[config.mk]
export PLATFORM = asap7
export DESIGN_NAME = button_conditioner
export DESIGN_NICKNAME = d
export VERILOG_FILES = /design/src/rtl/button_conditioner.sv
export SDC_FILE = /design/constraint.sdc
export NUM_CORES = 1
export LEC_CHECK = 0
export BUFFER_PORTS_ARGS = -buffer_cell BUFx2_ASAP7_75t_R
export CAP_MARGIN = 20
export CORE_MARGIN = 1
export CORE_UTILIZATION = 50
export CORNER = BC
export CTS_CLUSTER_DIAMETER = 25
export DETAILED_ROUTE_END_ITERATION = 16
export PLACE_DENSITY_LB_ADDON = 0.15
export SYNTH_ARGS = -nofsm -noshare
export SYNTH_HDL_FRONTEND = slang
export SYNTH_SLANG_ARGS = --single-unit
[constraint.sdc]
# times in ps, capacitances in fF
create_clock -name clk -period 395 [get_ports clk]
set_input_delay 19.75 -clock clk [delete_from_list [all_inputs] [get_ports clk]]
set_output_delay 19.75 -clock clk [all_outputs]
set_load 10 [all_outputs]
[src/rtl/button_conditioner.sv]
// Front end for four active-low buttons: sync, debounce, rising-edge pulses, and a long-press test pulse.
// Define AUTOREPEAT_EN to make feeding/healing repeat while their button stays held.
module button_conditioner #(
   parameter int DEBOUNCE_CYCLES = 1000000,
   parameter int HOLD_CYCLES     = 250000000,
   parameter int REPEAT_CYCLES   = 25000000
) (
   input  logic       clk,
   input  logic       rst,
   input  logic       btn_feed_n,
   input  logic       btn_heal_n,
   input  logic       btn_next_n,
   input  logic       btn_test_n,
   output logic       feeding,
   output logic       healing,
   output logic       change_state,
   output logic       test,
   output logic [3:0] btn_level,
   output logic [1:0] testState
);

   localparam int DebW  = $clog2(DEBOUNCE_CYCLES + 1);
   localparam int HoldW = $clog2(HOLD_CYCLES + 1);
   localparam logic [DebW-1:0]  DebLast  = DebW'(DEBOUNCE_CYCLES - 1);
   localparam logic [HoldW-1:0] HoldLast = HoldW'(HOLD_CYCLES - 1);

   if (DEBOUNCE_CYCLES < 1 || HOLD_CYCLES < 1 || REPEAT_CYCLES < 1) begin : gBadParam
      $error("button_conditioner: cycle parameters must be at least 1");
   end

   typedef enum logic [1:0] {
      IDLE  = 2'd0,
      HOLD  = 2'd1,
      FIRED = 2'd2
   } testState_t;

   logic [3:0]       rawN;
   logic [3:0]       syncA;
   logic [3:0]       syncB;
   logic [3:0]       pressed;
   logic [DebW-1:0]  debCnt [4];
   logic [3:0]       levelQ;
   logic [3:0]       rise;
   logic [1:0]       repFire;
   logic             feedEvt;
   logic             healEvt;
   testState_t       state;
   testState_t       stateNext;
   logic [HoldW-1:0] holdCnt;
   logic [HoldW-1:0] holdCntNext;

   assign rawN    = {btn_test_n, btn_next_n, btn_heal_n, btn_feed_n};
   assign pressed = ~syncB;

   // Sync flops reset to the released level so a held button re-debounces after reset.
   always_ff @(posedge clk) begin
      if (!rst) begin
         syncA <= '1;
         syncB <= '1;
      end else begin
         syncA <= rawN;
         syncB <= syncA;
      end
   end

   always_ff @(posedge clk) begin
      if (!rst) begin
         for (int i = 0; i < 4; i++) debCnt[i] <= '0;
         btn_level <= '0;
      end else begin
         for (int i = 0; i < 4; i++) begin
            if (pressed[i] == btn_level[i]) begin
               debCnt[i] <= '0;
            end else if (debCnt[i] == DebLast) begin
               debCnt[i]    <= '0;
               btn_level[i] <= ~btn_level[i];
            end else begin
               debCnt[i] <= debCnt[i] + DebW'(1);
            end
         end
      end
   end

   assign rise = btn_level & ~levelQ;

`ifdef AUTOREPEAT_EN
   localparam int RepW = $clog2(REPEAT_CYCLES + 1);
   localparam logic [RepW-1:0] RepLast = RepW'(REPEAT_CYCLES - 1);

   logic [RepW-1:0] repCnt [2];

   // Period counter restarts at the initial pulse, so repeats land every REPEAT_CYCLES after it.
   always_ff @(posedge clk) begin
      if (!rst) begin
         for (int i = 0; i < 2; i++) repCnt[i] <= '0;
      end else begin
         for (int i = 0; i < 2; i++) begin
            if (!btn_level[i] || rise[i] || repCnt[i] == RepLast) repCnt[i] <= '0;
            else repCnt[i] <= repCnt[i] + RepW'(1);
         end
      end
   end

   always_comb begin
      repFire = '0;
      for (int i = 0; i < 2; i++) repFire[i] = btn_level[i] && !rise[i] && (repCnt[i] == RepLast);
   end
`else
   assign repFire = '0;
`endif

   assign feedEvt = rise[0] | repFire[0];
   assign healEvt = rise[1] | repFire[1];

   always_ff @(posedge clk) begin
      if (!rst) begin
         levelQ       <= '0;
         feeding      <= 1'b0;
         healing      <= 1'b0;
         change_state <= 1'b0;
      end else begin
         levelQ       <= btn_level;
         feeding      <= feedEvt;
         healing      <= healEvt & ~feedEvt;
         change_state <= rise[2];
      end
   end

   always_ff @(posedge clk) begin
      if (!rst) begin
         state   <= IDLE;
         holdCnt <= '0;
      end else begin
         state   <= stateNext;
         holdCnt <= holdCntNext;
      end
   end

   // test is decoded from registered state, so it is high for the single cycle the hold completes.
   always_comb begin
      stateNext   = state;
      holdCntNext = holdCnt;
      test        = 1'b0;
      case (state)
         IDLE: begin
            if (btn_level[3]) begin
               stateNext   = HOLD;
               holdCntNext = '0;
            end
         end
         HOLD: begin
            if (!btn_level[3]) begin
               stateNext = IDLE;
            end else if (holdCnt == HoldLast) begin
               test      = 1'b1;
               stateNext = FIRED;
            end else begin
               holdCntNext = holdCnt + HoldW'(1);
            end
         end
         FIRED: begin
            if (!btn_level[3]) stateNext = IDLE;
         end
         default: stateNext = IDLE;
      endcase
   end

   assign testState = state;

endmodule

==> impl_metrics.tcl, run 1 <==
set metrics [dict create \
    slew_viol_final 0 \
    async_flop_share_pct 0 \
    cts_resized 0 \
    path_class "reg -> out" \
    dr_wl_m4_um 74 \
    r2r_setup_slack_ps 98 \
    viasPerCell 7.12 \
    design_area_um2 90.0 \
    die_w_um 14.7 \
    diodes 0 \
    hold_path.class "in -> reg" \
    cts_setup_buffers 0 \
    postRouteWirelength_mm 1.29 \
    powerDensity_nw_per_um2 11600 \
    clockBufferDepth 2 \
    syn_inst 598 \
    numPortBuffers 15 \
    fmax_mhz 3270 \
    worst_ir_drop_vdd_uv 3210 \
    status "finished clean" \
    placed_area_um2 83.8 \
    syn-mean-instance-area_um2 0.136 \
    cpMaxStageDelayCell "DFFHQNx1" \
    drc_errors 0 \
    antenna_left 0 \
    clkPwrFrac_pct 51.2 \
    p_sw_uw 201 \
    rows 46 \
    area_delta_synth_final_pct 11.0 \
    layout-drive-gt1-share_pct 23.5 \
    crit_chain "OR4x1 > OR2x2 > OR5x1 > OR4x1 > INVx1 > BUFx2" \
    hold_viol 0 \
    maxSlewHeadroom_pct 53.2 \
    ys.flop_type "DFFHQNx1" \
    grtUsageTotal_pct 7.72 \
    slowest_delay_ps 47 \
    p_int_uw 845 \
    first_iter_violations 99 \
    setup.worst_path.start_class "register" \
    setup_viol 0 \
    ios 16 \
    dieArea_um2 217 \
    fin_crit_sh_pct 77.4 \
    dr_wl_m3_um 629 \
    wire_per_inst_um 1.75 \
    num_vias 5231 \
    skew_ps 4.31 \
    final_cell_mix "DFFHQNx1 (128), AND3x1 (89), NAND2x1 (58)" \
    max-cap-violations 0 \
    p_comb_share_pct 1.6 \
    ys_warn_count 1 \
    overflow 0 \
    die_h_um 14.7 \
    grt_pass1_wl_mm 2.19 \
    syn-num-nets 604 \
    power_uw 1050 \
    rsz0062_at_grt "no" \
    grt_pass1_vias 5023 \
    synth_top_area_share_pct 46.0 \
    clk_latency_ps 62 \
    power_frac_seq_pct 47.2 \
    layout.cells.most_common "DFFHQNx1" \
    fin_ws_ps 89.4 \
    layout_min_cycle_time_ps 306 \
    numCtsBuffers 17 \
    totalNegativeSetupSlack_ps 0 \
    synth_top_cell_by_area "DFFHQNx1" \
    synthTopCellsByArea "DFFHQNx1 (46%), AND3x1 (9.6%), NAND2x1 (6.3%)" \
    dp_hpwl_um 881 \
    drt-pass1-iter-count 4 \
    ys_ff_latch 128 \
    crit_required_ps 375 \
    place.gp.congestion 0.524 \
    synth_area_um2 81.1 \
    cts_tree "done" \
    place_worst_setup_slack_ps 102 \
    p_leak_uw 0.0556 \
    cp-end-kind "output pin" \
    ys_seq_area_share_pct 46.0 \
    nets 638 \
    drt-m2-wl_um 561 \
    worstMarginPinSlew_ps 150 \
    path_max_fanout 7 \
    cts_root_buf "BUFx4" \
    synth.distinct_cells 30 \
    design.core.area_um2 158 \
    cts.sinks 128 \
    grt_max_degree 24 \
    ctsHtreeMaxLevel 4 \
    start_util_pct 51.5 \
    ctsHoldBuffers 15 \
    p_sw_share_pct 19.2 \
    fill_cells 783 \
    clkSlewWorstSetupHoldPaths_ps 11 \
    crit_arrival_ps 286 \
    crit_path_frequent_cell "OR4x1" \
]
worst paths after layout:
| path | endpoint | from | cells past startpoint |
|---|---|---|---|
| worst max-delay path | test | holdCnt[2] | 6 |
| worst min register to register | syncB[3] | syncA[3] | 1 |
| worst min-delay path | syncA[1] | btn_heal_n | 5 |
| worst max register to register | holdCnt[18] | holdCnt[2] | 6 |
critical path: cells and delay by family (launching register included):
| kind | cells | cell delay (ps) |
|---|---|---|
| simple gates | 4 | 142 |
| buf+inv | 2 | 33 |
| flops | 1 | 47 |
through the flow:
| step | cells | utilization, % | hold WS [ps] |
|---|---|---|---|
| after floorplan | 598 | - | 24.3 |
| after global placement | 690 | 53.1 | 30.5 |
| after detailed placement | 690 | 53.1 | 30.6 |
| after CTS | 735 | 57.1 | 4.89 |
| after global routing | 735 | 57.1 | 6.24 |
| final | 735 | 57.1 | 9.01 |
synth_stat cells, types with 3 or more instances:
cell type and count:
DFFHQNx1 128, AND3x1 89, NAND2x1 58, OR3x1 44
INVx1 42, OR4x1 36, OR2x2 33, OAI21x1 25
AND2x2 19, AO21x1 15, XOR2x2 14, BUFx2 13
AND4x1 12, OR5x1 12, NOR2x1 9, OA211x2 8
OA21x2 8, AOI21x1 6, XNOR2x2 6, AOI22x1 5
AND5x1 3, AO32x1 3
per-layer routing:
| layer | GRT usage, % | share of wire (%) |
|---|---|---|
| M2 | 17.6 | 44 |
| M3 | 15.1 | 49 |
| M4 | 2.58 | 5.8 |
| M5 | 2.43 | 1.6 |
| M6 | 0 | 0 |
| M7 | 0 | 0 |
cell type report:
class / count / area, µm² / share of cell area (%)
multi-input cells: 412 / 40.7 / 45.2
flip-flops and latches: 128 / 37.3 / 41.5
clock buffers: 28 / 5.03 / 5.59
well taps: 92 / 2.68 / 2.98
repair buffers: 31 / 2.27 / 2.53
inverters: 42 / 1.84 / 2.04
clock inverters: 2 / 0.146 / 0.162
power by group through the flow:
stage / clock, µW / sequential (µW) / combinational [µW]
floorplan: 0 / 508 / 11.7
global placement: 0 / 508 / 13.5
detailed placement: 0 / 508 / 13.6
CTS: 542 / 493 / 16.8
global route: 558 / 493 / 17.6
finish: 536 / 493 / 16.8
logic make-up after synthesis:
logic type / after synthesis / synth area share [%]
AO/OA/AOI/OAI: 74 / 10.3
AND/OR/NAND/NOR: 318 / 35.9
XOR/XNOR: 20 / 3.95
buffers and inverters: 58 / 3.79
flip-flops: 128 / 46.0
state kept, by name (all words and copies together) (netlist names):
signal	flops
debCnt	80
holdCnt	28
btn_level	4
syncA	4
syncB	4
levelQ	3
testState	2
change_state	1
feeding	1
healing	1
Power figures use the tool's default switching activity.
==> inputs of run 2 (changes only) <==
==> constraint.sdc (replaced) <==
# times in ps, capacitances in fF
create_clock -name clk -period 300 [get_ports clk]
set_input_delay 15 -clock clk [delete_from_list [all_inputs] [get_ports clk]]
set_output_delay 15 -clock clk [all_outputs]
set_load 10 [all_outputs]
==> impl_metrics.tcl, run 2 (same netlist as run 1, synthesis figures left out) <==
set metrics [dict create \
    fin_ws_ps 12.4 \
    numCtsBuffers 17 \
    ctsHtreeMaxLevel 4 \
    setup_viol 0 \
    final_cell_mix "DFFHQNx1 (128), AND3x1 (89), NAND2x1 (58)" \
    skew_ps 4.16 \
    postRouteWirelength_mm 1.29 \
    start_util_pct 51.5 \
    fmax_mhz 3480 \
    powerDensity_nw_per_um2 15800 \
    maxSlewHeadroom_pct 66.9 \
    clockBufferDepth 2 \
    crit_arrival_ps 273 \
    dp_hpwl_um 882 \
    cts.sinks 128 \
    top_register "debCnt" \
    fill_cells 774 \
    viasPerCell 7.20 \
    cts_tree "done" \
    overflow 0 \
    first_iter_violations 92 \
    wire_per_inst_um 1.74 \
    hold_viol 0 \
    setup.worst_path.start_class "register" \
    layout_min_cycle_time_ps 288 \
    place.gp.congestion 0.525 \
    design.core.area_um2 158 \
    crit_required_ps 285 \
    die_h_um 14.7 \
    num_vias 5341 \
    numPortBuffers 15 \
    layout-drive-gt1-share_pct 24.3 \
    cp-end-kind "output pin" \
    path_class "reg -> out" \
    rsz0062_at_grt "no" \
    worst_ir_drop_vdd_uv 5600 \
    path_max_fanout 6 \
    diodes 0 \
    layout.cells.most_common "DFFHQNx1" \
    grt_pass1_wl_mm 2.16 \
    slew_viol_final 0 \
    dieArea_um2 217 \
    clkSlewWorstSetupHoldPaths_ps 12 \
    reg.largest.list "debCnt x80, holdCnt x28" \
    cts_resized 0 \
    nets 643 \
    clk_latency_ps 61 \
    worstMarginPinSlew_ps 106 \
    cts_root_buf "BUFx4" \
    grt_max_degree 21 \
    drt-pass1-iter-count 4 \
    place_worst_setup_slack_ps 37.0 \
    area_delta_synth_final_pct 12.2 \
    largest_reg_flops 80 \
    ios 16 \
    rows 46 \
    die_w_um 14.7 \
    p_leak_uw 0.0567 \
    max-cap-violations 0 \
    grt_pass1_vias 5035 \
    grtUsageTotal_pct 7.60 \
    drc_errors 0 \
    antenna_left 0 \
    fin_crit_sh_pct 95.9 \
    hold_path.class "in -> reg" \
    totalNegativeSetupSlack_ps 0 \
    status "finished clean" \
]
run 2: cell types whose count changed in the layout (fill, tap and decap cells not counted):
| cell | change |
|---|---|
| BUFx2 | +5 |
| BUFx24 | +1 |
| BUFx3 | +2 |
| BUFx6f | +1 |
| INVx3 | -2 |
run 2: per-stage QoR:
stage	power, µW	hold WS [ps]	instance area (µm²)	std cells	util, %
4_1_cts	1440	0.641	91.0	742	57.7
5_1_grt	1460	1.57	91.0	742	57.7
6_report	1440	4.50	91.0	742	57.7
3_5_place_dp	687	31.1	84.1	693	53.3
2_1_floorplan	684	19.6	81.1	598	-
3_3_place_gp	686	30.5	84.1	693	53.3
run 2: repair_timing:
action / in CTS / in global routing
hold buffers: 17 / 0
hold endpoints to repair: 16 / 0
setup buffers: 0 / 0
run 2: final cells by class:
type	count	area, µm²	share of cell area [%]
inverter	42	1.84	2.02
tap	92	2.68	2.95
clock buffer	32	5.69	6.25
multi-input combinational	412	40.7	44.8
sequential	128	37.3	41.0
timing repair buffer	36	2.74	3.01
run 2: worst max-delay path: stages, from the launching register on:
cell	delay [ps]
DFFHQNx1	48
OR4x1	33
OR2x2	25
OR5x1	41
OR4x1	29
INVx1	7
BUFx2	25
run 2: per-layer routing:
metal / wire length, µm / GRT usage (%)
M2: 559 / 17.3
M3: 632 / 14.8
M4: 79 / 2.96
M5: 21 / 2.12
M6: 0 / 0
M7: 0 / 0
run 2: report_power, final:
group,internal (µW),switching [µW]
Sequential,647,1.99
Clock,508,254
Combinational,10.6,12.5
run 2: final timing paths:
check	from	to	slack, ps	cells after the start
setup / recovery	holdCnt[2]	test	12	6
hold reg to reg	syncA[3]	syncB[3]	32	1
setup reg to reg	holdCnt[2]	holdCnt[7]	38	7
hold / removal	btn_next_n	syncA[2]	4	5
==> inputs of run 3 (changes only) <==
--- a/config.mk
+++ b/config.mk
@@ -13,6 +13,7 @@
 export CTS_CLUSTER_DIAMETER = 25
 export DETAILED_ROUTE_END_ITERATION = 16
 export PLACE_DENSITY_LB_ADDON = 0.15
+export REMOVE_ABC_BUFFERS = 1
 export SYNTH_ARGS = -nofsm -noshare
 export SYNTH_HDL_FRONTEND = slang
 export SYNTH_SLANG_ARGS = --single-unit
==> impl_metrics.tcl, run 3 (same netlist as run 1, synthesis figures left out) <==
set metrics [dict create \
    path_class "reg -> out" \
    setup_viol 0 \
    drt-m2-wl_um 546 \
    r2r_cells 6 \
    drc_errors 0 \
    hold_path.class "in -> reg" \
    grt_pass1_vias 4898 \
    hold_depth 5 \
    powerDensity_nw_per_um2 14900 \
    hold_viol 0 \
    dr_wl_m4_um 79 \
    clockBufferDepth 2 \
    cts.sinks 128 \
    p_sw_uw 271 \
    hold_end "syncA[1]" \
    fin_ws_ps 11.5 \
    first_iter_violations 131 \
    numPortBuffers 15 \
    ios 16 \
    grt_pass1_wl_mm 2.10 \
    clkSlewWorstSetupHoldPaths_ps 11 \
    nets 643 \
    place.gp.congestion 0.532 \
    layout.cells.most_common "DFFHQNx1" \
    max-cap-violations 0 \
    place_worst_setup_slack_ps 36.6 \
    worst_ir_drop_vdd_uv 4120 \
    r2r_setup_slack_ps 38 \
    num_vias 5311 \
    layout_min_cycle_time_ps 289 \
    p_int_uw 1080 \
    fmax_mhz 3470 \
    rr_endpoint "debCnt[3][19]" \
    fin_crit_sh_pct 96.2 \
    start_util_pct 51.5 \
    reg.largest.list "debCnt x80, holdCnt x28" \
    die_h_um 14.7 \
    skew_ps 4.04 \
    clk_latency_ps 62 \
    maxSlewHeadroom_pct 65.3 \
    clkPwrFrac_pct 50.2 \
    p_comb_share_pct 1.7 \
    p_sw_share_pct 20.1 \
    largest_reg_flops 80 \
    postRouteWirelength_mm 1.28 \
    crit_arrival_ps 274 \
    ctsHtreeMaxLevel 4 \
    layout-drive-gt1-share_pct 24.3 \
    path_max_fanout 7 \
    slew_viol_final 0 \
    top_register "debCnt" \
    fill_cells 806 \
    drt-pass1-iter-count 4 \
    design.core.area_um2 158 \
    dieArea_um2 217 \
    rsz0062_at_grt "no" \
    worstMarginPinSlew_ps 111 \
    die_w_um 14.7 \
    cp-end-kind "output pin" \
    grt_max_degree 24 \
    cts_tree "done" \
    reg2reg_from "debCnt[3][0]" \
    final_cell_mix "DFFHQNx1 (128), AND3x1 (89), NAND2x1 (58)" \
    totalNegativeSetupSlack_ps 0 \
    diodes 0 \
    area_delta_synth_final_pct 11.2 \
    viasPerCell 7.17 \
    antenna_left 0 \
    min_from "btn_heal_n" \
    numCtsBuffers 17 \
    p_leak_uw 0.0562 \
    dr_wl_m3_um 635 \
    status "finished clean" \
    rows 46 \
    final_util_pct 57.3 \
    setup.worst_path.start_class "register" \
    cts_root_buf "BUFx4" \
    overflow 0 \
    crit_required_ps 285 \
    power_frac_seq_pct 48.1 \
    dp_hpwl_um 848 \
    grtUsageTotal_pct 7.47 \
    wire_per_inst_um 1.73 \
]
## run 3: cell types whose count changed in the layout (fill, tap and decap cells not counted), sizes merged
cell  change
BUF       -4
INV       +3
## run 3: worst max path at each step
stage,start,end,slack (ps)
detailed placement,debCnt[3][0],debCnt[3][19],37
CTS,holdCnt[2],test,0.6
global placement,debCnt[3][0],debCnt[3][19],41
global route,holdCnt[1],test,1
floorplan,holdCnt[2],holdCnt[12],27
finish,holdCnt[2],test,11
## run 3: metrics by stage
stage / hold slack, ps / instance area [µm²] / power, µW / std cells
2_1_floorplan: 9.84 / 79.9 / 680 / 582
3_3_place_gp: 30.8 / 83.9 / 686 / 692
3_5_place_dp: 30.6 / 83.9 / 686 / 692
4_1_cts: 1.73 / 90.0 / 1360 / 738
5_1_grt: 1.09 / 90.3 / 1380 / 741
6_report: 3.91 / 90.3 / 1350 / 741
## run 3: worst max-delay path, cell delays in order (launching register included)
cell and delay [ps]:
DFFHQNx1 44, OR4x2 42, OR2x2 27, OR5x1 41, OR4x1 29, INVx1 7, BUFx3 21
## run 3: layout make-up
| cell class | count | area [µm²] | area share, % |
|---|---|---|---|
| Clock buffer | 28 | 4.71 | 5.22 |
| Clock inverter | 3 | 0.219 | 0.242 |
| Inverter | 42 | 1.84 | 2.04 |
| Multi-Input combinational cell | 412 | 40.8 | 45.2 |
| Sequential cell | 128 | 37.3 | 41.4 |
| Tap cell | 92 | 2.68 | 2.97 |
| Timing Repair Buffer | 36 | 2.73 | 3.02 |
## run 3: power groups by stage
stage                     registers [µW]  logic, µW  clock network [µW]
after floorplan                      668       11.2                   0
after global placement               668       17.9                   0
after detailed placement             668       17.9                   0
after CTS                            649       22.5                 684
after global routing                 649       23.5                 706
final                                649       22.4                 677
## run 3: repair_timing
action,in CTS,in global routing
endpoints found under the setup margin,1,1
pin swaps,0,1
setup buffers,0,3
resized for setup,1,1
hold buffers,15,0
hold endpoints to repair,13,0
## run 3: layer usage
| metal | vias up | GRT usage, % | share of wire (%) |
|---|---|---|---|
| M1 | 2196 | - | - |
| M2 | 2869 | 16.7 | 43 |
| M3 | 215 | 15.1 | 49 |
| M4 | 31 | 2.56 | 6.2 |
| M5 | 0 | 2.10 | 1.7 |
| M6 | 0 | 0 | 0 |
| M7 | - | 0 | 0 |
